This design was run with a modified .lib file in place of the original IHP SG13G2 PDK's. Gate delays, capacitances and power were changed (see the excerpt below), so these are not the results of the original IHP SG13G2. The PDK's .lef, .gds and wire RC files are unchanged.

==> src/rtl/legv8_pkg.sv <==
// Shared LEGv8 decode definitions: opcode patterns, ALU codes, instruction classes and the
// control bundle registered by the decode stage.
package legv8_pkg;

    localparam logic [10:0] OP_ADD    = 11'b10001011000;
    localparam logic [10:0] OP_SUB    = 11'b11001011000;
    localparam logic [10:0] OP_AND    = 11'b10001010000;
    localparam logic [10:0] OP_ORR    = 11'b10101010000;
    localparam logic [10:0] OP_LDUR   = 11'b11111000010;
    localparam logic [10:0] OP_STUR   = 11'b11111000000;
    // Prefix opcodes: compared against the top bits of instruction[31:21] only
    localparam logic [9:0]  OP_ADDI_P = 10'b1001000100;
    localparam logic [9:0]  OP_SUBI_P = 10'b1101000100;
    localparam logic [7:0]  OP_CBZ_P  = 8'b10110100;
    localparam logic [7:0]  OP_CBNZ_P = 8'b10110101;
    localparam logic [5:0]  OP_B_P    = 6'b000101;
    localparam logic [5:0]  OP_BL_P   = 6'b100101;

    localparam logic [3:0]  ALU_AND   = 4'b0000;
    localparam logic [3:0]  ALU_ORR   = 4'b0001;
    localparam logic [3:0]  ALU_ADD   = 4'b0010;
    localparam logic [3:0]  ALU_SUB   = 4'b0110;
    localparam logic [3:0]  ALU_PASSB = 4'b0111;

    localparam logic [4:0]  LINK_REG  = 5'd30;

    typedef enum logic [2:0] {
        CLS_R, CLS_I, CLS_D_LD, CLS_D_ST, CLS_CB, CLS_B, CLS_BL, CLS_ILLEGAL
    } instr_class_e;

    typedef enum logic {ST_RUN, ST_STALL} stage_state_e;

    typedef struct packed {
        logic       uncond_branch;
        logic       branch;
        logic       mem_read;
        logic       mem_to_reg;
        logic       mem_write;
        logic       alu_src;
        logic       reg_write;
        logic [3:0] alu_ctrl;
        logic [4:0] rd_reg1;
        logic [4:0] rd_reg2;
        logic [4:0] wr_reg;
        logic       illegal;
    } ctrl_bundle_t;

    function automatic logic reads_rn(input instr_class_e cls);
        return (cls == CLS_R) || (cls == CLS_I) || (cls == CLS_D_LD) ||
               (cls == CLS_D_ST) || (cls == CLS_CB);
    endfunction

    function automatic logic reads_rm(input instr_class_e cls);
        return (cls == CLS_R) || (cls == CLS_D_ST) || (cls == CLS_CB);
    endfunction

endpackage

==> src/rtl/legv8_decode_comb.sv <==
// Combinational LEGv8 instruction decode into control bundle, class and extended immediate.
// Zero latency, no state, no backpressure.
module legv8_decode_comb
    import legv8_pkg::*;
#(
    parameter int DATA_WIDTH = 64
) (
    input  logic [31:0]           i_instr,
    output instr_class_e          o_cls,
    output ctrl_bundle_t          o_ctrl,
    output logic [DATA_WIDTH-1:0] o_imm
);

    logic [10:0]  w_op;
    logic [3:0]   w_alu;
    instr_class_e w_cls;

    assign w_op  = i_instr[31:21];
    assign o_cls = w_cls;

    always_comb begin
        w_cls = CLS_ILLEGAL;
        w_alu = ALU_AND;
        if (w_op == OP_ADD) begin
            w_cls = CLS_R;    w_alu = ALU_ADD;
        end else if (w_op == OP_SUB) begin
            w_cls = CLS_R;    w_alu = ALU_SUB;
        end else if (w_op == OP_AND) begin
            w_cls = CLS_R;    w_alu = ALU_AND;
        end else if (w_op == OP_ORR) begin
            w_cls = CLS_R;    w_alu = ALU_ORR;
        end else if (w_op[10:1] == OP_ADDI_P) begin
            w_cls = CLS_I;    w_alu = ALU_ADD;
        end else if (w_op[10:1] == OP_SUBI_P) begin
            w_cls = CLS_I;    w_alu = ALU_SUB;
        end else if (w_op == OP_LDUR) begin
            w_cls = CLS_D_LD; w_alu = ALU_ADD;
        end else if (w_op == OP_STUR) begin
            w_cls = CLS_D_ST; w_alu = ALU_ADD;
        end else if ((w_op[10:3] == OP_CBZ_P) || (w_op[10:3] == OP_CBNZ_P)) begin
            w_cls = CLS_CB;   w_alu = ALU_PASSB;
        end else if (w_op[10:5] == OP_B_P) begin
            w_cls = CLS_B;
        end else if (w_op[10:5] == OP_BL_P) begin
            w_cls = CLS_BL;
        end
    end

    always_comb begin
        o_ctrl          = '0;
        o_imm           = '0;
        o_ctrl.alu_ctrl = w_alu;
        o_ctrl.rd_reg1  = i_instr[9:5];
        o_ctrl.rd_reg2  = i_instr[20:16];
        o_ctrl.wr_reg   = i_instr[4:0];
        case (w_cls)
            CLS_R: begin
                o_ctrl.reg_write = 1'b1;
            end
            CLS_I: begin
                o_ctrl.alu_src   = 1'b1;
                o_ctrl.reg_write = 1'b1;
                o_imm            = {{(DATA_WIDTH-12){1'b0}}, i_instr[21:10]};
            end
            CLS_D_LD: begin
                o_ctrl.alu_src    = 1'b1;
                o_ctrl.mem_read   = 1'b1;
                o_ctrl.mem_to_reg = 1'b1;
                o_ctrl.reg_write  = 1'b1;
                o_imm             = {{(DATA_WIDTH-9){i_instr[20]}}, i_instr[20:12]};
            end
            CLS_D_ST: begin
                o_ctrl.alu_src   = 1'b1;
                o_ctrl.mem_write = 1'b1;
                o_ctrl.rd_reg2   = i_instr[4:0];
                o_imm            = {{(DATA_WIDTH-9){i_instr[20]}}, i_instr[20:12]};
            end
            CLS_CB: begin
                o_ctrl.branch  = 1'b1;
                o_ctrl.rd_reg2 = i_instr[4:0];
                o_imm          = {{(DATA_WIDTH-21){i_instr[23]}}, i_instr[23:5], 2'b00};
            end
            CLS_B: begin
                o_ctrl.uncond_branch = 1'b1;
                o_imm                = {{(DATA_WIDTH-28){i_instr[25]}}, i_instr[25:0], 2'b00};
            end
            CLS_BL: begin
                o_ctrl.uncond_branch = 1'b1;
                o_ctrl.reg_write     = 1'b1;
                o_ctrl.wr_reg        = LINK_REG;
                o_imm                = {{(DATA_WIDTH-28){i_instr[25]}}, i_instr[25:0], 2'b00};
            end
            default: begin
                o_ctrl.illegal = 1'b1;
            end
        endcase
    end

endmodule

==> src/rtl/decode_control_stage.sv <==
// Registered LEGv8 decode stage with load-use interlock; 1-cycle latency.
// Holds the bundle while outReady is low; inReady drops on downstream stall, hazard or bubble.
module decode_control_stage
    import legv8_pkg::*;
#(
    parameter int DATA_WIDTH       = 64,
    parameter int LOAD_USE_BUBBLES = 1,
    parameter int ZERO_REG         = 31
) (
    input  logic                  clock,
    input  logic                  resetN,
    input  logic [31:0]           instruction,
    input  logic                  inValid,
    output logic                  inReady,
    input  logic                  flush,
    output logic                  outValid,
    input  logic                  outReady,
    output logic                  unconditionalBranch,
    output logic                  branch,
    output logic                  memRead,
    output logic                  memToReg,
    output logic                  memWrite,
    output logic                  aluSRC,
    output logic                  regWriteFlag,
    output logic [3:0]            aluControlCode,
    output logic [4:0]            readRegister1,
    output logic [4:0]            readRegister2,
    output logic [4:0]            writeRegister,
    output logic [DATA_WIDTH-1:0] immediate,
    output logic                  illegalInstr
);

    localparam logic [4:0] ZERO_ID       = 5'(ZERO_REG);
    localparam logic       INTERLOCK_EN  = (LOAD_USE_BUBBLES != 0);
    localparam logic [1:0] BUBBLE_INIT   = (LOAD_USE_BUBBLES > 0) ? 2'(LOAD_USE_BUBBLES - 1) : 2'd0;

    instr_class_e          w_cls;
    ctrl_bundle_t          w_ctrl;
    logic [DATA_WIDTH-1:0] w_imm;
    logic                  w_hazard;
    logic                  w_in_xfer;
    logic                  w_out_xfer;
    stage_state_e          w_state_nxt;
    logic [1:0]            w_cnt_nxt;

    ctrl_bundle_t          r_bundle;
    logic [DATA_WIDTH-1:0] r_imm;
    logic                  r_out_vld;
    stage_state_e          r_state;
    logic [1:0]            r_bubble_cnt;

    legv8_decode_comb #(
        .DATA_WIDTH (DATA_WIDTH)
    ) u_decode (
        .i_instr (instruction),
        .o_cls   (w_cls),
        .o_ctrl  (w_ctrl),
        .o_imm   (w_imm)
    );

    // Load in the output register whose destination the incoming instruction sources
    assign w_hazard = INTERLOCK_EN && r_out_vld && r_bundle.mem_read &&
                      (r_bundle.wr_reg != ZERO_ID) && inValid &&
                      ((reads_rn(w_cls) && (w_ctrl.rd_reg1 == r_bundle.wr_reg)) ||
                       (reads_rm(w_cls) && (w_ctrl.rd_reg2 == r_bundle.wr_reg)));

    assign inReady    = (!r_out_vld || outReady) && (r_state == ST_RUN) && !w_hazard;
    assign w_in_xfer  = inValid && inReady;
    assign w_out_xfer = r_out_vld && outReady;

    always_comb begin
        w_state_nxt = r_state;
        w_cnt_nxt   = r_bubble_cnt;
        if (flush) begin
            w_state_nxt = ST_RUN;
            w_cnt_nxt   = 2'd0;
        end else begin
            case (r_state)
                ST_RUN: begin
                    if (w_hazard && w_out_xfer) begin
                        w_state_nxt = ST_STALL;
                        w_cnt_nxt   = BUBBLE_INIT;
                    end
                end
                ST_STALL: begin
                    if (r_bubble_cnt == 2'd0) begin
                        w_state_nxt = ST_RUN;
                    end else begin
                        w_cnt_nxt = r_bubble_cnt - 2'd1;
                    end
                end
                default: begin
                    w_state_nxt = ST_RUN;
                end
            endcase
        end
    end

    always_ff @(posedge clock or negedge resetN) begin
        if (!resetN) begin
            r_state      <= ST_RUN;
            r_bubble_cnt <= 2'd0;
        end else begin
            r_state      <= w_state_nxt;
            r_bubble_cnt <= w_cnt_nxt;
        end
    end

    // Flush wins over a same-cycle accept so a squashed instruction never lands
    always_ff @(posedge clock or negedge resetN) begin
        if (!resetN) begin
            r_out_vld <= 1'b0;
            r_bundle  <= '0;
            r_imm     <= '0;
        end else if (flush) begin
            r_out_vld <= 1'b0;
        end else if (w_in_xfer) begin
            r_out_vld <= 1'b1;
            r_bundle  <= w_ctrl;
            r_imm     <= w_imm;
        end else if (w_out_xfer) begin
            r_out_vld <= 1'b0;
        end
    end

    assign outValid            = r_out_vld;
    assign unconditionalBranch = r_bundle.uncond_branch;
    assign branch              = r_bundle.branch;
    assign memRead             = r_bundle.mem_read;
    assign memToReg            = r_bundle.mem_to_reg;
    assign memWrite            = r_bundle.mem_write;
    assign aluSRC              = r_bundle.alu_src;
    assign regWriteFlag        = r_bundle.reg_write;
    assign aluControlCode      = r_bundle.alu_ctrl;
    assign readRegister1       = r_bundle.rd_reg1;
    assign readRegister2       = r_bundle.rd_reg2;
    assign writeRegister       = r_bundle.wr_reg;
    assign immediate           = r_imm;
    assign illegalInstr        = r_bundle.illegal;

endmodule

==> config.mk <==
export PLATFORM = ihp-sg13g2
export DESIGN_NAME = decode_control_stage
export DESIGN_NICKNAME = d
export VERILOG_FILES = /design/src/rtl/legv8_pkg.sv /design/src/rtl/legv8_decode_comb.sv /design/src/rtl/decode_control_stage.sv
export SDC_FILE = /design/constraint.sdc
export NUM_CORES = 1
export LEC_CHECK = 0
export BUFFER_PORTS_ARGS = -buffer_cell sg13g2_buf_2
export CAP_MARGIN = 20
export CORE_MARGIN = 30
export CORE_UTILIZATION = 50
export CTS_CLUSTER_DIAMETER = 120
export DETAILED_ROUTE_END_ITERATION = 16
export LIB_FILES = /design/modified/sg13g2_stdcell_typ_1p20V_25C.lib
export PLACE_DENSITY = 0.8
export SETUP_SLACK_MARGIN = 0.3
export SYNTH_ARGS = -nofsm -noshare
export SYNTH_HDL_FRONTEND = slang
export SYNTH_SLANG_ARGS = --single-unit
export TNS_END_PERCENT = 5
==> constraint.sdc <==
create_clock -name clock -period 2.3 [get_ports clock]
set_input_delay 0.23 -clock clock [delete_from_list [all_inputs] [get_ports clock]]
set_output_delay 0.23 -clock clock [all_outputs]
set_load 0.005 [all_outputs]
==> ihp-sg13g2_excerpts/config.mk <==
# Excerpt of ihp-sg13g2/config.mk
# The design's config.mk overrides what is set with ?=.
export DONT_USE_CELLS += \
sg13g2_lgcp_1 \
sg13g2_sighold \
sg13g2_slgcp_1 \
sg13g2_dfrbp_2
export CORE_MARGIN ?= 17.5
export PLACE_DENSITY ?= 0.65
export MIN_ROUTING_LAYER    ?= Metal2
export MAX_ROUTING_LAYER    ?= Metal5
==> ihp-sg13g2_excerpts/tech.lef <==
# Excerpt of ihp-sg13g2/lef/sg13g2_tech.lef
LAYER Metal1
  TYPE ROUTING ;
  DIRECTION HORIZONTAL ;
  PITCH 0.42 ;
  WIDTH 0.16 ;
END Metal1
LAYER Metal2
  TYPE ROUTING ;
  DIRECTION VERTICAL ;
  PITCH 0.48 ;
  WIDTH 0.20 ;
END Metal2
LAYER Metal3
  TYPE ROUTING ;
  DIRECTION HORIZONTAL ;
  PITCH 0.42 ;
  WIDTH 0.20 ;
END Metal3
LAYER Metal4
  TYPE ROUTING ;
  DIRECTION VERTICAL ;
  PITCH 0.48 ;
  WIDTH 0.20 ;
END Metal4
LAYER Metal5
  TYPE ROUTING ;
  DIRECTION HORIZONTAL ;
  PITCH 0.42 ;
  WIDTH 0.20 ;
END Metal5
# Excerpt of ihp-sg13g2/lef/sg13g2_stdcell.lef
SITE CoreSite
  CLASS CORE ;
  SIZE 0.48 BY 3.78 ;
END CoreSite
==> ihp-sg13g2_excerpts/setRC.tcl <==
# Excerpt of ihp-sg13g2/setRC.tcl
# kohm/um and pF/um, for estimates until the routed wires are extracted.
set_layer_rc -layer Metal2 -resistance 2.53519E-03 -capacitance 1.69121E-04
set_layer_rc -layer Metal3 -resistance 1.54329E-03 -capacitance 1.82832E-04
set_layer_rc -layer Metal4 -resistance 6.31424E-04 -capacitance 1.66454E-04
set_layer_rc -layer Metal5 -resistance 6.84051E-04 -capacitance 8.57431E-05
set_wire_rc -signal -resistance 2.07259E-03 -capacitance 1.73072E-04
set_wire_rc -clock -resistance 2.48603E-03 -capacitance 1.44812E-04
==> ihp-sg13g2_excerpts/modified/cells.lib <==
/* modified .lib: these are not the original PDK's values */
/* An excerpt, not the whole library; the values are the modified ones that the flow read. It holds,
   for a selection of cell families, the type with the most total area after synthesis of the first
   run. Some cells of the worst setup path after synthesis of the first run are included. Some of
   that path's arcs have their delay table, with only the index points near the path's slews and
   loads. Where several tables fit an arc's edges, the slowest sets its delay; tables that set no
   delay on this path are left out. Further tables are examples, with their first few index points
   only. Other cells, attributes and tables are omitted. */
/* /design/modified/sg13g2_stdcell_typ_1p20V_25C.lib (modified) */
library (sg13g2_stdcell_typ_1p20V_25C) {
  delay_model : table_lookup;
  capacitive_load_unit (1,pf);
  leakage_power_unit : "1pW";
  time_unit : "1ns";
  voltage_unit : "1V";
  nom_voltage : 1.2;
  power_lut_template (POWER_7x7ds1) {
    variable_1 : input_transition_time;
    variable_2 : total_output_net_capacitance;
  }
  lu_table_template (TIMING_DELAY_7x7ds1) {
    variable_1 : input_net_transition;
    variable_2 : total_output_net_capacitance;
  }
  power_lut_template (passive_POWER_7x1ds1) {
    variable_1 : input_transition_time;
  }
  cell (sg13g2_a21oi_2) {
    area : 14.5152;
    pin (Y) {
      direction : "output";
      function : "!((A1*A2)+B1)";
      max_capacitance : 0.6;
      timing () {
        related_pin : "A1";
        timing_sense : negative_unate;
        timing_type : combinational;
        cell_rise (TIMING_DELAY_7x7ds1) {
          index_1 ("0.0966, 0.174, 0.3294");
          index_2 ("0.001, 0.0468");
          values ( \
            "0.0619141, 0.194022", \
            "0.0738204, 0.218979", \
            "0.0875738, 0.262848" \
          );
        }
      }
    }
    pin (A1) {
      direction : "input";
      capacitance : 0.0072663;
    }
    pin (A2) {
      direction : "input";
      capacitance : 0.00760035;
    }
    pin (B1) {
      direction : "input";
      capacitance : 0.00705014;
    }
  }
  cell (sg13g2_a22oi_1) {
    area : 10.8486;
    cell_leakage_power : 209.686;
    pin (Y) {
      direction : "output";
      function : "!((A1*A2)+(B1*B2))";
      max_capacitance : 0.3;
    }
    pin (A1) {
      direction : "input";
      capacitance : 0.00387951;
    }
    pin (A2) {
      direction : "input";
      capacitance : 0.00386961;
    }
    pin (B1) {
      direction : "input";
      capacitance : 0.00379734;
    }
    pin (B2) {
      direction : "input";
      capacitance : 0.00376924;
    }
  }
  cell (sg13g2_and4_1) {
    area : 14.5152;
    cell_leakage_power : 217.23;
    pin (X) {
      direction : "output";
      function : "(A*B*C*D)";
      max_capacitance : 0.3;
      timing () {
        related_pin : "D";
        timing_sense : positive_unate;
        timing_type : combinational;
        cell_rise (TIMING_DELAY_7x7ds1) {
          index_1 ("0.0186, 0.0966");
          index_2 ("0.001, 0.0234");
          values ( \
            "0.108942, 0.173562", \
            "0.130743, 0.195661" \
          );
        }
      }
    }
    pin (A) {
      direction : "input";
      capacitance : 0.00218019;
    }
    pin (B) {
      direction : "input";
      capacitance : 0.00229613;
    }
    pin (C) {
      direction : "input";
      capacitance : 0.00229189;
    }
    pin (D) {
      direction : "input";
      capacitance : 0.00229922;
    }
  }
  cell (sg13g2_buf_1) {
    area : 7.2576;
    cell_leakage_power : 130.174;
    pin (X) {
      direction : "output";
      function : "A";
      max_capacitance : 0.3;
      internal_power () {
        related_pin : "A";
        rise_power (POWER_7x7ds1) {
          index_1 ("0.0186, 0.0966");
          index_2 ("0.001, 0.0234");
          values ( \
            "0.00354294, 0.00379714", \
            "0.00337469, 0.00358305" \
          );
        }
      }
    }
    pin (A) {
      direction : "input";
      capacitance : 0.00230866;
    }
  }
  cell (sg13g2_buf_16) {
    area : 45.36;
    pin (X) {
      direction : "output";
      function : "A";
      max_capacitance : 4.8;
      timing () {
        related_pin : "A";
        timing_sense : positive_unate;
        timing_type : combinational;
        cell_rise (TIMING_DELAY_7x7ds1) {
          index_1 ("0.0186, 0.0966");
          index_2 ("0.001, 0.3744, 0.624");
          values ( \
            "0.0481339, 0.11175, 0.149643", \
            "0.0805046, 0.145147, 0.18296" \
          );
        }
      }
    }
    pin (A) {
      direction : "input";
      capacitance : 0.0173909;
    }
  }
  cell (sg13g2_dfrbpq_1) {
    area : 48.9888;
    cell_leakage_power : 837.246;
    pin (Q) {
      direction : "output";
      function : "IQ";
      max_capacitance : 0.3;
      timing () {
        related_pin : "CLK";
        timing_sense : non_unate;
        timing_type : rising_edge;
        cell_rise (TIMING_DELAY_7x7ds1) {
          index_1 ("0.0186, 0.0966, 0.174");
          index_2 ("0.001, 0.0234");
          values ( \
            "0.121923, 0.172814", \
            "0.151229, 0.202568", \
            "0.171251, 0.222495" \
          );
        }
      }
    }
    pin (CLK) {
      direction : "input";
      capacitance : 0.0026312;
      internal_power () {
        rise_power (passive_POWER_7x1ds1) {
          index_1 ("0.0186, 0.0966, 0.174");
          values ( \
            "0.00806416, 0.00778216, 0.00780144" \
          );
        }
      }
    }
    pin (D) {
      direction : "input";
      capacitance : 0.00134864;
    }
    pin (RESET_B) {
      direction : "input";
      capacitance : 0.00483233;
    }
    ff (IQ,IQN) {
      clear : "RESET_B'";
      clocked_on : "CLK";
      next_state : "D";
    }
  }
  cell (sg13g2_inv_1) {
    area : 5.4432;
    cell_leakage_power : 141.127;
    pin (Y) {
      direction : "output";
      function : "!(A)";
      max_capacitance : 0.3;
      timing () {
        related_pin : "A";
        timing_sense : negative_unate;
        timing_type : combinational;
        cell_rise (TIMING_DELAY_7x7ds1) {
          index_1 ("0.0186, 0.0966");
          index_2 ("0.001, 0.0234, 0.039");
          values ( \
            "0.0180969, 0.0747093, 0.112761", \
            "0.0350534, 0.112094, 0.151661" \
          );
        }
      }
    }
    pin (A) {
      direction : "input";
      capacitance : 0.00252336;
    }
  }
  cell (sg13g2_mux2_1) {
    area : 18.144;
    cell_leakage_power : 367.045;
    pin (X) {
      direction : "output";
      function : "(!S*A0)+(S*A1)";
      max_capacitance : 0.3;
      timing () {
        related_pin : "S";
        timing_sense : negative_unate;
        timing_type : combinational;
        when : "(A0 * !A1)";
        cell_fall (TIMING_DELAY_7x7ds1) {
          index_1 ("0.0186, 0.0966");
          index_2 ("0.001, 0.0234");
          values ( \
            "0.15524, 0.229246", \
            "0.192631, 0.266557" \
          );
        }
      }
      internal_power () {
        related_pin : "S";
        rise_power (POWER_7x7ds1) {
          index_1 ("0.0186, 0.0966");
          index_2 ("0.001, 0.0234, 0.039");
          values ( \
            "0.00689835, 0.0071876, 0.0072085", \
            "0.00682893, 0.00710351, 0.0071479" \
          );
        }
      }
    }
    pin (A0) {
      direction : "input";
      capacitance : 0.00280836;
    }
    pin (A1) {
      direction : "input";
      capacitance : 0.00291346;
    }
    pin (S) {
      direction : "input";
      capacitance : 0.00510081;
    }
  }
  cell (sg13g2_nand2_1) {
    area : 7.2576;
    cell_leakage_power : 123.493;
    pin (Y) {
      direction : "output";
      function : "!(A*B)";
      max_capacitance : 0.3;
    }
    pin (A) {
      direction : "input";
      capacitance : 0.00288593;
    }
    pin (B) {
      direction : "input";
      capacitance : 0.00297812;
    }
  }
  cell (sg13g2_nand4_1) {
    area : 10.8864;
    pin (Y) {
      direction : "output";
      function : "!(A*B*C*D)";
      max_capacitance : 0.3;
      timing () {
        related_pin : "D";
        timing_sense : negative_unate;
        timing_type : combinational;
        cell_fall (TIMING_DELAY_7x7ds1) {
          index_1 ("0.0966, 0.174");
          index_2 ("0.001, 0.0234");
          values ( \
            "0.129465, 0.345082", \
            "0.150535, 0.372989" \
          );
        }
      }
    }
    pin (A) {
      direction : "input";
      capacitance : 0.00287103;
    }
    pin (B) {
      direction : "input";
      capacitance : 0.00301034;
    }
    pin (C) {
      direction : "input";
      capacitance : 0.00302907;
    }
    pin (D) {
      direction : "input";
      capacitance : 0.00299934;
    }
  }
  cell (sg13g2_nor2_1) {
    area : 7.2576;
    cell_leakage_power : 132.678;
    pin (Y) {
      direction : "output";
      function : "!(A+B)";
      max_capacitance : 0.3;
    }
    pin (A) {
      direction : "input";
      capacitance : 0.00270621;
    }
    pin (B) {
      direction : "input";
      capacitance : 0.00259796;
    }
  }
  cell (sg13g2_nor4_1) {
    area : 10.8864;
    pin (Y) {
      direction : "output";
      function : "!(A+B+C+D)";
      max_capacitance : 0.3;
      timing () {
        related_pin : "A";
        timing_sense : negative_unate;
        timing_type : combinational;
        cell_rise (TIMING_DELAY_7x7ds1) {
          index_1 ("0.0186, 0.0966, 0.174");
          index_2 ("0.001, 0.0234");
          values ( \
            "0.0880612, 0.290778", \
            "0.107282, 0.310591", \
            "0.120089, 0.325266" \
          );
        }
      }
    }
    pin (A) {
      direction : "input";
      capacitance : 0.00265821;
    }
    pin (B) {
      direction : "input";
      capacitance : 0.00267267;
    }
    pin (C) {
      direction : "input";
      capacitance : 0.00264537;
    }
    pin (D) {
      direction : "input";
      capacitance : 0.00252101;
    }
  }
  cell (sg13g2_o21ai_1) {
    area : 9.072;
    cell_leakage_power : 201.358;
    pin (Y) {
      direction : "output";
      function : "!((A1+A2)*B1)";
      max_capacitance : 0.3;
      timing () {
        related_pin : "A1";
        timing_sense : negative_unate;
        timing_type : combinational;
        cell_rise (TIMING_DELAY_7x7ds1) {
          index_1 ("0.0186, 0.0966, 0.174");
          index_2 ("0.001, 0.0234");
          values ( \
            "0.0681783, 0.2281", \
            "0.0972553, 0.261153", \
            "0.116162, 0.28944" \
          );
        }
      }
    }
    pin (A1) {
      direction : "input";
      capacitance : 0.00286582;
    }
    pin (A2) {
      direction : "input";
      capacitance : 0.00283951;
    }
    pin (B1) {
      direction : "input";
      capacitance : 0.00272819;
    }
  }
  cell (sg13g2_or2_1) {
    area : 9.072;
    pin (X) {
      direction : "output";
      function : "(A+B)";
      max_capacitance : 0.3;
      timing () {
        related_pin : "B";
        timing_sense : positive_unate;
        timing_type : combinational;
        cell_rise (TIMING_DELAY_7x7ds1) {
          index_1 ("0.0186, 0.0966");
          index_2 ("0.001, 0.0234");
          values ( \
            "0.0360116, 0.081293", \
            "0.0595916, 0.105354" \
          );
        }
      }
    }
    pin (A) {
      direction : "input";
      capacitance : 0.00219719;
    }
    pin (B) {
      direction : "input";
      capacitance : 0.00204444;
    }
  }
  cell (sg13g2_or4_1) {
    area : 14.5152;
    cell_leakage_power : 305.308;
    pin (X) {
      direction : "output";
      function : "(A+B+C+D)";
      max_capacitance : 0.3;
    }
    pin (A) {
      direction : "input";
      capacitance : 0.00230319;
    }
    pin (B) {
      direction : "input";
      capacitance : 0.00222246;
    }
    pin (C) {
      direction : "input";
      capacitance : 0.00219331;
    }
    pin (D) {
      direction : "input";
      capacitance : 0.00212024;
    }
  }
  cell (sg13g2_tielo) {
    area : 7.2576;
    cell_leakage_power : 136.521;
    pin (L_LO) {
      direction : "output";
      function : "0";
    }
  }
  cell (sg13g2_xnor2_1) {
    area : 14.5152;
    cell_leakage_power : 385.639;
    pin (Y) {
      direction : "output";
      function : "!(A^B)";
      max_capacitance : 0.3;
      timing () {
        related_pin : "B";
        timing_sense : non_unate;
        timing_type : combinational;
        cell_rise (TIMING_DELAY_7x7ds1) {
          index_1 ("0.0186, 0.0966");
          index_2 ("0.001, 0.0234, 0.039");
          values ( \
            "0.0575108, 0.219856, 0.329684", \
            "0.0920357, 0.263792, 0.373974" \
          );
        }
      }
    }
    pin (A) {
      direction : "input";
      capacitance : 0.00489096;
    }
    pin (B) {
      direction : "input";
      capacitance : 0.00442683;
    }
  }
}
The following results are with the modified .lib, not the original.
# The excerpt's cells in the synthesized netlist of the first run
[synth_cells_by_type]
columns = ["lib_cell", "count", "total_area_um2"]
rows = [
  ["dfrbpq_1", 57, 2792.4],
  ["mux2_1", 56, 1016.1],
  ["buf_1", 46, 333.8],
  ["buf_16", 5, 226.8],
  ["a22oi_1", 18, 195.3],
  ["nand2_1", 23, 166.9],
  ["o21ai_1", 15, 136.1],
  ["inv_1", 20, 108.9],
  ["xnor2_1", 7, 101.6],
  ["nor2_1", 9, 65.3],
  ["and4_1", 3, 43.5],
  ["nand4_1", 3, 32.7],
  ["nor4_1", 3, 32.7],
  ["or4_1", 2, 29.0],
  ["a21oi_2", 1, 14.5],
  ["or2_1", 1, 9.1],
  ["tielo", 1, 7.3],
  ["other types (16)", 67, 753.0],
  ["total", 337, 6064.9],
]

# Slew, load and delay along the worst setup path after synthesis of the first run
# Ideal clock, no wire load.
[synth_path_start]
path_kind = "input port to flip-flop"
port_arrival_ns = 0.2300
[synth_path_arcs]
columns = ["lib_cell", "pins", "edge_in_out", "input_slew_ns", "fanout", "load_cap_pF", "cell_delay_ns", "out_arrival_ns"]
rows = [
  ["nor4_1", "A->Y", "fall->rise", 0.0000, 1, 0.0024, 0.0957, 0.3257],
  ["and4_1", "D->X", "rise->rise", 0.0778, 3, 0.0079, 0.1456, 0.4712],
  ["or2_1", "B->X", "rise->rise", 0.0453, 1, 0.0089, 0.0601, 0.5313],
  ["buf_8", "A->X", "rise->rise", 0.0329, 7, 0.0294, 0.0636, 0.5950],
  ["mux2_2", "S->X", "rise->fall", 0.0247, 2, 0.0072, 0.1939, 0.7889],
  ["xnor2_1", "B->Y", "fall->rise", 0.0477, 2, 0.0055, 0.1035, 0.8924],
  ["nand4_1", "D->Y", "rise->fall", 0.0966, 2, 0.0101, 0.2173, 1.1097],
  ["a21oi_2", "A1->Y", "fall->rise", 0.1818, 1, 0.0089, 0.0998, 1.2094],
  ["buf_8", "A->X", "rise->rise", 0.0656, 9, 0.1090, 0.1043, 1.3137],
  ["buf_16", "A->X", "rise->rise", 0.0583, 10, 0.0491, 0.0729, 1.3866],
  ["mux2_1", "S->X", "rise->fall", 0.0240, 1, 0.0014, 0.1590, 1.5456],
]
[synth_capture]
t_arrival_ns = 1.5456
required_ns = 2.2018
slack_ns = 0.6562

The following results are with the modified .lib, not the original.
==> out/summary.txt, run 1 <==
hold path depth = 2
Metal3 WL post-DR = 7574 µm
crit path DAT = 1.65 ns
Vias = 2,933
status = finished with violations
DR iter-0 viols = 176
Rel. slew slack = 0.7408
Post-Syn Area = 6066 µm²
multi-input logic area = 2549 µm²
RSZ-0062 raised after global routing = no
Synth top area share = 0.4604
share of cells above drive strength 1 = 0.3426
max-fanout violation count = 1
CTS Hold Bufs = 0
Core ar. = 12,000 µm²
# diodes = 0
placed insts = 443
fill count = 637
CTS buffer count = 17
failing checks = max-fanout violations
Leakage = 703.0 nW
cts repair resizes = 0
PnR worst setup slack = 0.4157 ns
vias in the first global route = 2,944
nets@finish = 499
CP startpoint kind = input port
largest net degree at the start of global routing = 17
CP max FO = 7
RR Startpoint = writeRegister[2]
Post-Synthesis Cells = 337
chip height = 170.1 µm
DRC errors left = 0
Post-CTS Setup Bufs = 0
Clock Latency Late Sink = 0.29 ns
Final Max Slew Viols = 0
slowest stage delay, CP = 0.26 ns
R2R Setup Slk = 0.74 ns
Worst-path clk slew = 0.03 ns
full die area = 28,950 µm²
Worst Max-Slew Pin Slew = 0.6499 ns
worst hold slack = 0.08489 ns
CP dominant cell by count = buf_2
Fmax = 530.7 MHz
Synth Register Bits = 57
CP Capture Type = output port
Worst EP required = 2.07 ns
Metal4 WL = 548 µm
post-detail-place hpwl = 13,210 µm
Post-synth top cells = dfrbpq_1, mux2_1, buf_1
TritonCTS clock tree = done
max cap viols = 0
H-tree depth = 4
critical path launch point = instruction[28]
shortest period the worst path allows = 1.884 ns
# setup viols final = 0
Worst VDD drop = 3628 µV
RePlAce Congestion = 0.5962
cell family with most CP delay = simple AND/OR/NAND/NOR gates
clock skew = 0.008145 ns
Cell Rows = 29
Die Wd = 170.1 µm
R2R depth = 9
FF+latch area = 2792 µm²
Netlist cell types = 33
Pwr Total = 2.089 mW
initial core utilization = 0.5056
Hold Startpoint = flush
Final Hold Viols = 0
Routed Antenna Nets = 0
RR Endpoint = writeRegister[0]
Post-Route WL = 15,750 µm
type of the worst setup path = input port to output port
Bufs and invs on worst path = 2
Max clock buf depth = 2
cell with the most instances after synthesis = dfrbpq_1
tap cell count = 0
DP Worst Slack = 0.2693 ns
YS warnings = 1
remaining global-route overflow = 0
# port buffers = 128
top_reg_cell synth = dfrbpq_1
global-route wire length before repair = 22,500 µm
P per Cell Area = 284.6 nW/µm²
slowest cell on the critical path = nand4_1
syn_area_per_cell = 18.00 µm²
cell accounting for the most synthesized area = dfrbpq_1
Root Buffer = buf_4
Tcrit/Tclk final = 0.8193
Area Overhead vs Synth = 21.03%
DR pass1 iterations = 4
ranking of synthesized cells by area = dfrbpq_1, mux2_1, buf_1, buf_16, a22oi_1
I/O Pins = 130
crit-path cells = buf_2 -> nor2b_1 -> and4_1 -> or2_1 -> mux2_1 -> xnor2_1 -> nand4_1 -> o21ai_1 -> a21oi_1 -> buf_2
CTS sink cnt = 57
Worst Hold Path EP = r_state
Synth Net Count = 374
Via-to-Cell Ratio = 6.281
Hold Crit Class = input port to register
Metal2 Wirelength = 7605 µm
post-route insts no fill = 467
Total GRT Usage = 0.07225
sequential-to-total area share from yosys stat = 0.4604
initial antenna violation count = 0
routed length per instance = 33.73 µm
TNS Setup = 0 ns
==> area by class of cell <==
class | instances | share of cell area
clock buffers | 24 | 0.06204
inverters | 20 | 0.01483
repair buffers | 159 | 0.1945
flip-flops and latches | 57 | 0.3804
tie cells | 1 | 0.0009886
multi-input cells | 206 | 0.3473
==> state kept, by name, indices dropped and copies added, names as in the netlist <==
signal,count
readRegister1,5
outValid,1
branch,1
aluSRC,1
readRegister2,5
illegalInstr,1
immediate,28
memRead,1
aluControlCode,3
writeRegister,5
memWrite,1
regWriteFlag,1
r_bubble_cnt,2
r_state,1
unconditionalBranch,1
==> metrics by stage <==
step	area, µm²	utilization
finish	7341	0.6119
detailed placement	6886	0.5740
global route	7341	0.6119
global placement	6886	0.5740
floorplan	6066	-
CTS	7341	0.6119
==> report_power, final <==
group	internal [mW]	total (mW)	switching [mW]
Combinational	0.157	0.336	0.178
Sequential	1.06	1.11	0.0485
Clock	0.359	0.646	0.287
==> cell usage in the layout, fill, tap and decap left out <==
cell type,synthesis,final
xor2_1,2,2
nor3_1,6,6
a22oi_1,18,18
nor3_2,1,1
buf_4,0,2
xnor2_1,7,7
or4_1,2,2
nor2b_1,5,5
nor4_1,3,3
or3_1,1,1
nor2b_2,1,1
and4_1,3,3
or2_1,1,1
inv_1,20,20
and2_1,4,4
buf_1,46,27
buf_2,0,136
nand2_1,23,23
a21oi_1,7,7
dfrbpq_1,57,57
nand3_1,10,10
mux2_1,56,56
nand4_1,3,3
a221oi_1,6,6
nor2_1,9,9
nand2b_1,8,8
tielo,1,1
mux2_2,1,1
buf_8,2,18
o21ai_1,15,15
and3_1,1,1
nand3b_1,1,1
a21o_1,11,11
a21oi_2,1,1
==> layer usage <==
metal / up-vias / global-route usage / share of wire
Metal3: 126 / 0.1225 / 0.48
Metal2: 1357 / 0.1683 / 0.48
Metal5: - / 0 / 0.0017
Metal1: 1446 / - / -
Metal4: 4 / 0.003263 / 0.035
==> kinds of logic after synthesis <==
kind of cell              count (synthesis)  share of synthesized area
AOI/OAI and AO/OA                        58                     0.1049
xor gates and xnor gates                  9                    0.02154
buffers and inverters                    73                     0.1182
DFF                                      57                     0.4604
muxes                                    57                     0.1708
other                                     1                   0.001197
and+or+nand+nor                          82                     0.1230
==> worst max path at each step <==
stage                            end  slack (ns)  cells after the start
global placement        immediate[8]        0.39                     10
CTS                          inReady        0.42                     10
global route                 inReady        0.31                     10
detailed placement  writeRegister[2]        0.27                     10
finish                       inReady        0.42                     10
floorplan              immediate[62]        0.66                     11
(Power assumes the default switching activity.)
==> run 2: changes to the inputs <==
--- a/config.mk
+++ b/config.mk
@@ -8,11 +8,11 @@
 export BUFFER_PORTS_ARGS = -buffer_cell sg13g2_buf_2
 export CAP_MARGIN = 20
 export CORE_MARGIN = 30
-export CORE_UTILIZATION = 50
+export CORE_UTILIZATION = 47
 export CTS_CLUSTER_DIAMETER = 120
 export DETAILED_ROUTE_END_ITERATION = 16
 export LIB_FILES = /design/modified/sg13g2_stdcell_typ_1p20V_25C.lib
-export PLACE_DENSITY = 0.8
+export PLACE_DENSITY = 0.79
 export SETUP_SLACK_MARGIN = 0.3
 export SYNTH_ARGS = -nofsm -noshare
 export SYNTH_HDL_FRONTEND = slang
==> constraint.sdc (replaced) <==
create_clock -name clock -period 1.7 [get_ports clock]
set_input_delay 0.17 -clock clock [delete_from_list [all_inputs] [get_ports clock]]
set_output_delay 0.17 -clock clock [all_outputs]
set_load 0.005 [all_outputs]
The following results are with the modified .lib, not the original.
==> run 2 against run 1 <==
Against the previous run: the run ends with max-fanout violations, negative setup slack unresolved; sequential power rose by 35%; worst setup slack lost 0.42 ns; critical path depth is 5 higher; die area rose by 4.1%; critical endpoint is now immediate[1]; largest power group unchanged; highest routed layer unchanged.
==> out/summary.txt, run 2 (synthesized netlist as in run 1, its figures left out) <==
RSZ-0062 raised after global routing = yes
switching share of total power = 0.2477 (+0.001723)
PnR worst setup slack = -0.001746 ns (-0.4175 ns)
nets@finish = 537 (+7.6%)
TNS Setup = -0.001746 ns (-0.001746 ns)
Clock Latency Late Sink = 0.28 ns (about the same)
R2R depth = 10 (+1)
CP dominant cell by count = buf_1
fill count = 629 (-1.3%)
commonest non-fill, non-tap cell in the layout = buf_2
Fmax = 587.6 MHz
chip height = 173.6 µm (+2.0%)
TritonCTS clock tree = done
Worst-path clk slew = 0.03 ns (about the same)
DR iter-0 viols = 184 (+4.5%)
Total GRT Usage = 0.07160 (-0.0006517)
Final Util = 0.6311 (+0.01915)
CTS sink cnt = 57 (unchanged)
global-route wire length before repair = 23,820 µm (+5.9%)
# diodes = 0 (unchanged)
hold path depth = 2 (unchanged)
CTS buffer count = 17 (unchanged)
CP max FO = 7 (unchanged)
Post-Route WL = 16,430 µm (+4.3%)
crit-path cells = buf_8 -> nand3b_1 -> nor3_2 -> or2_2 -> mux2_1 -> xnor2_1 -> nand4_1 -> buf_1 -> buf_1 -> buf_1 -> buf_2 -> a21oi_2 -> buf_8 -> buf_2 -> mux2_1
status = finished with violations
Pwr Total = 2.911 mW (+39%)
Routed Antenna Nets = 0 (unchanged)
H-tree depth = 4 (unchanged)
initial antenna violation count = 0 (unchanged)
Worst VDD drop = 3835 µV (+5.7%)
Bufs and invs on worst path = 7 (+5)
# port buffers = 128 (unchanged)
DR pass1 iterations = 5 (+1)
I/O Pins = 130 (unchanged)
CP startpoint kind = input port
CP Depth = 15 (+5)
Sw Pwr = 720.9 µW (+40%)
post-detail-place hpwl = 13,810 µm (+4.5%)
Worst Max-Slew Pin Slew = 0.4387 ns (-0.2112 ns)
CTS Hold Bufs = 0 (unchanged)
max reg flops = 28 (unchanged)
tap cell count = 0 (unchanged)
routed length per instance = 32.52 µm (-3.6%)
Worst EP required = 1.89 ns (-0.18 ns)
shortest period the worst path allows = 1.702 ns
Vias = 3,051 (+4.0%)
# setup viols final = 1 (+1)
full die area = 30,140 µm² (+4.1%)
Die Wd = 173.6 µm (+2.0%)
Area Overhead vs Synth = 29.20%
RePlAce Congestion = 0.6237 (+4.6%)
CP Capture Type = register
DRC errors left = 0 (unchanged)
Final Hold Viols = 0 (unchanged)
failing checks = max-fanout violations, negative setup slack
sequential power share = 0.515 (-0.015)
Tcrit/Tclk final = 1.001
Hold Crit Class = input port to register
vias in the first global route = 3,148 (+6.9%)
Pint = 2.189 mW (+39%)
Clock Power Share = 0.300 (-0.009)
Cell Rows = 29 (unchanged)
Leakage = 706.3 nW (+0.48%)
cell family with most CP delay = simple AND/OR/NAND/NOR gates
max cap viols = 0 (unchanged)
Root Buffer = buf_4
worst hold slack = 0.01984 ns (-0.06505 ns)
share of cells above drive strength 1 = 0.3446 (+0.001942)
remaining global-route overflow = 0 (unchanged)
clock skew = 0.005105 ns (-0.003040 ns)
Gate power share = 0.185 (+0.024)
Via-to-Cell Ratio = 6.042 (-3.8%)
max-fanout violation count = 1 (unchanged)
Final Max Slew Viols = 0 (unchanged)
most frequent cells in the layout = buf_2, dfrbpq_1, mux2_1, buf_1, buf_8
Rel. slew slack = 0.8251 (+0.08424)
initial core utilization = 0.4885 (-0.01714)
crit path DAT = 1.89 ns (+0.24 ns)
type of the worst setup path = input port to register
P per Cell Area = 371.4 nW/µm² (+31%)
slowest stage delay, CP = 0.20 ns (-0.06 ns)
slowest cell on the critical path = mux2_1
largest net degree at the start of global routing = 17 (unchanged)
Max clock buf depth = 2 (unchanged)
Core ar. = 12,420 µm² (+3.5%)
==> run 2: cell types whose count changed in the layout (fill, tap and decap cells not counted), moves of 2 or more <==
cell / change
buf_16: +2
buf_8: +8
buf_1: +27
buf_2: +2
==> run 2: power groups by stage <==
| stage | sequential [mW] | combinational, mW | clock [mW] |
|---|---|---|---|
| 2_1_floorplan | 1.49 | 0.299 | 0 |
| 3_3_place_gp | 1.51 | 0.495 | 0 |
| 3_5_place_dp | 1.51 | 0.511 | 0 |
| 4_1_cts | 1.50 | 0.524 | 0.885 |
| 5_1_grt | 1.51 | 0.575 | 0.950 |
| 6_report | 1.50 | 0.538 | 0.873 |
==> run 2: final timing paths <==
check	slack, ns	from	end
max in group asynchronous	1.09	resetN	immediate[0]
worst max register to register	0.26	writeRegister[1]	immediate[1]
worst max-delay path	-0.002	instruction[25]	immediate[1]
min in group asynchronous	0.08	resetN	immediate[25]
worst min register to register	0.23	r_bubble_cnt[1]	r_bubble_cnt[1]
worst min-delay path	0.02	flush	r_state
==> run 2: final cells by class <==
type | count | area, µm² | share of cell area
Clock buffer | 24 | 455.4 | 0.05812
Timing Repair Buffer | 197 | 1907 | 0.2433
Tie cell | 1 | 7.258 | 0.0009261
Multi-Input combinational cell | 206 | 2566 | 0.3274
Sequential cell | 57 | 2792 | 0.3563
Inverter | 20 | 108.9 | 0.01389
==> run 2: layer usage <==
layer	vias to the layer above	GRT usage	wire (µm)
Metal5	-	0	21
Metal4	3	0.001160	656
Metal3	102	0.1191	7572
Metal2	1419	0.1718	8175
Metal1	1527	-	-
==> run 2: timing repair <==
item | 4_1_cts | 5_1_grt
setup endpoints to repair | 54 | 55
setup buffers | 6 | 1
resized for setup | 5 | 2
pin swaps | 5 | 5
==> run 2: per-stage QoR <==
step           setup slack, ns  instances  area [µm²]
2_1_floorplan           0.1451        337        6080
3_3_place_gp         -0.004719        474        7252
3_5_place_dp           -0.1314        474        7252
4_1_cts                0.05777        504        7786
5_1_grt               -0.06554        505        7836
6_report             -0.001746        505        7836
==> run 3: changes to the inputs <==
--- a/config.mk
+++ b/config.mk
@@ -5,10 +5,11 @@
 export SDC_FILE = /design/constraint.sdc
 export NUM_CORES = 1
 export LEC_CHECK = 0
+export ABC_AREA = 1
 export BUFFER_PORTS_ARGS = -buffer_cell sg13g2_buf_2
 export CAP_MARGIN = 20
 export CORE_MARGIN = 30
-export CORE_UTILIZATION = 47
+export CORE_UTILIZATION = 48
 export CTS_CLUSTER_DIAMETER = 120
 export DETAILED_ROUTE_END_ITERATION = 16
 export LIB_FILES = /design/modified/sg13g2_stdcell_typ_1p20V_25C.lib
The following results are with the modified .lib, not the original.
==> run 3 against run 2 <==
Against the previous run: the flow finishes with violations (max-fanout violations); first-iteration DRC count up 17%; combinational power down 6.1%; sequential share of layout area down 0.54 points; worst setup slack better by 0.31 ns; non-clock buffer count down 21; wire length up 5.0%; flip-flop and latch count unchanged; utilization down 2.5 points; clock-buffer cell count unchanged; cell area up 1.5%; fmax up 22%; global-route usage up 0.31 points; critical endpoint is now inReady.
==> out/summary.txt, run 3 <==
TritonCTS clock tree = done
max cap viols = 0 (unchanged)
DR pass1 iterations = 4 (-1)
nets@finish = 656 (+22%)
Leakage = 785.3 nW (+11%)
CTS sink cnt = 57 (unchanged)
P per Cell Area = 368.7 nW/µm² (-0.74%)
Synth Net Count = 517 (+38%)
commonest non-fill, non-tap cell in the layout = nor2_1
max-fanout violation count = 1 (unchanged)
slowest stage delay, CP = 0.22 ns (+0.02 ns)
RSZ-0062 raised after global routing = yes
# port buffers = 128 (unchanged)
# setup viols final = 0 (-1)
PnR worst setup slack = 0.3090 ns (+0.3108 ns)
Hold Crit Class = input port to register
Post-Syn Area = 6499 µm² (+7.1%)
Total GRT Usage = 0.07470 (+0.003098)
full die area = 31,100 µm² (+3.2%)
Clock Latency Late Sink = 0.28 ns (about the same)
CP Capture Type = output port
tap cell count = 0 (unchanged)
Area Overhead vs Synth = 22.42%
Worst VDD drop = 4791 µV (+25%)
I/O Pins = 130 (unchanged)
clock skew = 0.002903 ns (-0.002202 ns)
DRC errors left = 0 (unchanged)
# diodes = 0 (unchanged)
initial antenna violation count = 0 (unchanged)
failing checks = max-fanout violations
DR iter-0 viols = 215 (+17%)
shortest period the worst path allows = 1.391 ns (-0.3108 ns)
share of cells above drive strength 1 = 0.3429 (-0.001606)
Via-to-Cell Ratio = 5.603 (-7.3%)
cell with the most instances after synthesis = nor2_1
CTS buffer count = 17 (unchanged)
Worst-path clk slew = 0.03 ns (about the same)
Synth top area share = 0.4297 (-0.03074)
most frequent cells in the layout = nor2_1, buf_2, dfrbpq_1, inv_1, nor2b_1
fill count = 700 (+11%)
syn_area_per_cell = 13.54 µm² (-25%)
worst hold slack = 0.03007 ns (+0.01023 ns)
vias in the first global route = 3,550 (+13%)
largest net degree at the start of global routing = 17 (unchanged)
Fmax = 718.9 MHz (+22%)
CP max FO = 4 (-3)
YS warnings = 1 (unchanged)
Rel. slew slack = 0.9039 (+0.07886)
status = finished with violations
post-detail-place hpwl = 14,310 µm (+3.6%)
Core ar. = 13,120 µm² (+5.6%)
cell accounting for the most synthesized area = dfrbpq_1
DP Worst Slack = 0.03834 ns (+0.1697 ns)
crit-path cells = buf_2 -> inv_1 -> nor2_1 -> nand2_1 -> nor4_1 -> nor2_1 -> nand2_1 -> and3_1 -> inv_1 -> nor2b_2 -> nor2_2 -> nor2_2 -> buf_2
Routed Antenna Nets = 0 (unchanged)
global-route wire length before repair = 25,470 µm (+7.0%)
remaining global-route overflow = 0 (unchanged)
ranking of synthesized cells by area = dfrbpq_1, nor2_1, buf_1, nor2b_1, buf_8
Post-synth top cells = nor2_1, dfrbpq_1, buf_1
TNS Setup = 0 ns (+0.001746 ns)
chip height = 176.4 µm (+1.6%)
Synth Register Bits = 57 (unchanged)
Worst EP required = 1.53 ns (-0.36 ns)
Tcrit/Tclk final = 0.8182 (-0.1828)
Netlist cell types = 26 (-21%)
Post-Route WL = 17,240 µm (+5.0%)
Max clock buf depth = 2 (unchanged)
cell family with most CP delay = simple AND/OR/NAND/NOR gates
CP startpoint kind = input port
Root Buffer = buf_4
Cell Rows = 30 (+3.4%)
RePlAce Congestion = 0.5431 (-13%)
routed length per instance = 27.63 µm (-15%)
Final Hold Viols = 0 (unchanged)
Post-Synthesis Cells = 480 (+42%)
initial core utilization = 0.4954 (+0.006979)
Final Max Slew Viols = 0 (unchanged)
Die Wd = 176.4 µm (+1.6%)
type of the worst setup path = input port to output port
crit path DAT = 1.22 ns (-0.67 ns)
Worst Max-Slew Pin Slew = 0.2409 ns (-0.1977 ns)
sequential-to-total area share from yosys stat = 0.4297 (-0.03074)
slowest cell on the critical path = nor4_1
Vias = 3,496 (+15%)
H-tree depth = 4 (unchanged)
top_reg_cell synth = dfrbpq_1
max reg flops = 28 (unchanged)
Bufs and invs on worst path = 4 (-3)
CTS Hold Bufs = 0 (unchanged)
==> run 3: changes by cell type after synthesis, moves of 13 or more <==
cell / before / now
inv_1: 20 / 37
nor2b_2: 1 / 17
nor2b_1: 5 / 35
o21ai_1: 15 / 1
nor3_1: 6 / 24
nor2_1: 9 / 165
mux2_1: 56 / 0
nor2_2: 0 / 15
nand2_1: 23 / 10
==> run 3: layout make-up <==
| type | instances | area [µm²] | area share |
|---|---|---|---|
| Multi-Input combinational cell | 326 | 2887 | 0.3628 |
| Sequential cell | 57 | 2792 | 0.3510 |
| Tie cell | 1 | 7.258 | 0.0009122 |
| Inverter | 40 | 234.1 | 0.02942 |
| Timing Repair Buffer | 176 | 1580 | 0.1986 |
| Clock buffer | 24 | 455.4 | 0.05724 |
==> run 3: path summary, 6_finish.rpt <==
check | start | to | slack [ns] | cells after the start
max | instruction[27] | inReady | 0.31 | 13
min | flush | r_state | 0.03 | 2
max reg2reg | writeRegister[4] | immediate[4] | 0.52 | 13
min reg2reg | readRegister2[0] | readRegister2[0] | 0.23 | 2
max in group asynchronous | resetN | immediate[22] | 1.15 | 4
min in group asynchronous | resetN | immediate[1] | 0.09 | 1
==> run 3: report_power, final <==
| group | total [mW] | switching [mW] | internal, mW |
|---|---|---|---|
| Combinational | 0.505 | 0.315 | 0.190 |
| Clock | 0.885 | 0.399 | 0.485 |
| Sequential | 1.54 | 0.0728 | 1.47 |
| Total | 2.93 | 0.787 | 2.15 |
==> run 3: worst register-to-register path, stage by stage (launching register included) <==
cell	delay, ns
dfrbpq_1	0.18
xor2_1	0.16
nor3_1	0.05
and3_1	0.06
inv_1	0.03
nor2b_2	0.09
nor2_2	0.03
nor2_2	0.04
inv_1	0.03
nor2_2	0.10
buf_2	0.13
buf_2	0.11
nor2_1	0.04
nor2_1	0.05
==> run 3: metal layers <==
layer / wire, µm / track usage / part of all wire
Metal2: 9280 / 0.1977 / 0.54
Metal3: 7003 / 0.1097 / 0.41
Metal4: 960 / 0.001433 / 0.056
Metal5: 0 / 0 / 0
==> run 3: kinds of logic (layout without fill, tap and decap cells) <==
| group | Yosys count | count (layout) | share of synthesized area |
|---|---|---|---|
| and+or+nand+nor | 281 | 281 | 0.3616 |
| xor gates and xnor gates | 6 | 6 | 0.01340 |
| buffers and inverters | 96 | 240 | 0.1262 |
| DFF | 57 | 57 | 0.4297 |
| AOI/OAI and AO/OA | 39 | 39 | 0.06806 |
| other | 1 | 1 | 0.001117 |
==> run 3: stage by stage <==
step / total power [mW] / cell area [µm²] / utilization / instances
3_5_place_dp: 2.067 / 7423 / 0.5658 / 595
3_3_place_gp: 2.050 / 7423 / 0.5658 / 595
6_report: 2.933 / 7956 / 0.6065 / 624
5_1_grt: 3.102 / 7956 / 0.6065 / 624
2_1_floorplan: 1.766 / 6499 / - / 480
4_1_cts: 2.966 / 7878 / 0.6006 / 619
==> run 3: what timing repair did <==
item,CTS,global route
setup endpoints to repair,0,50
setup buffers,0,5
gates resized for setup,0,14
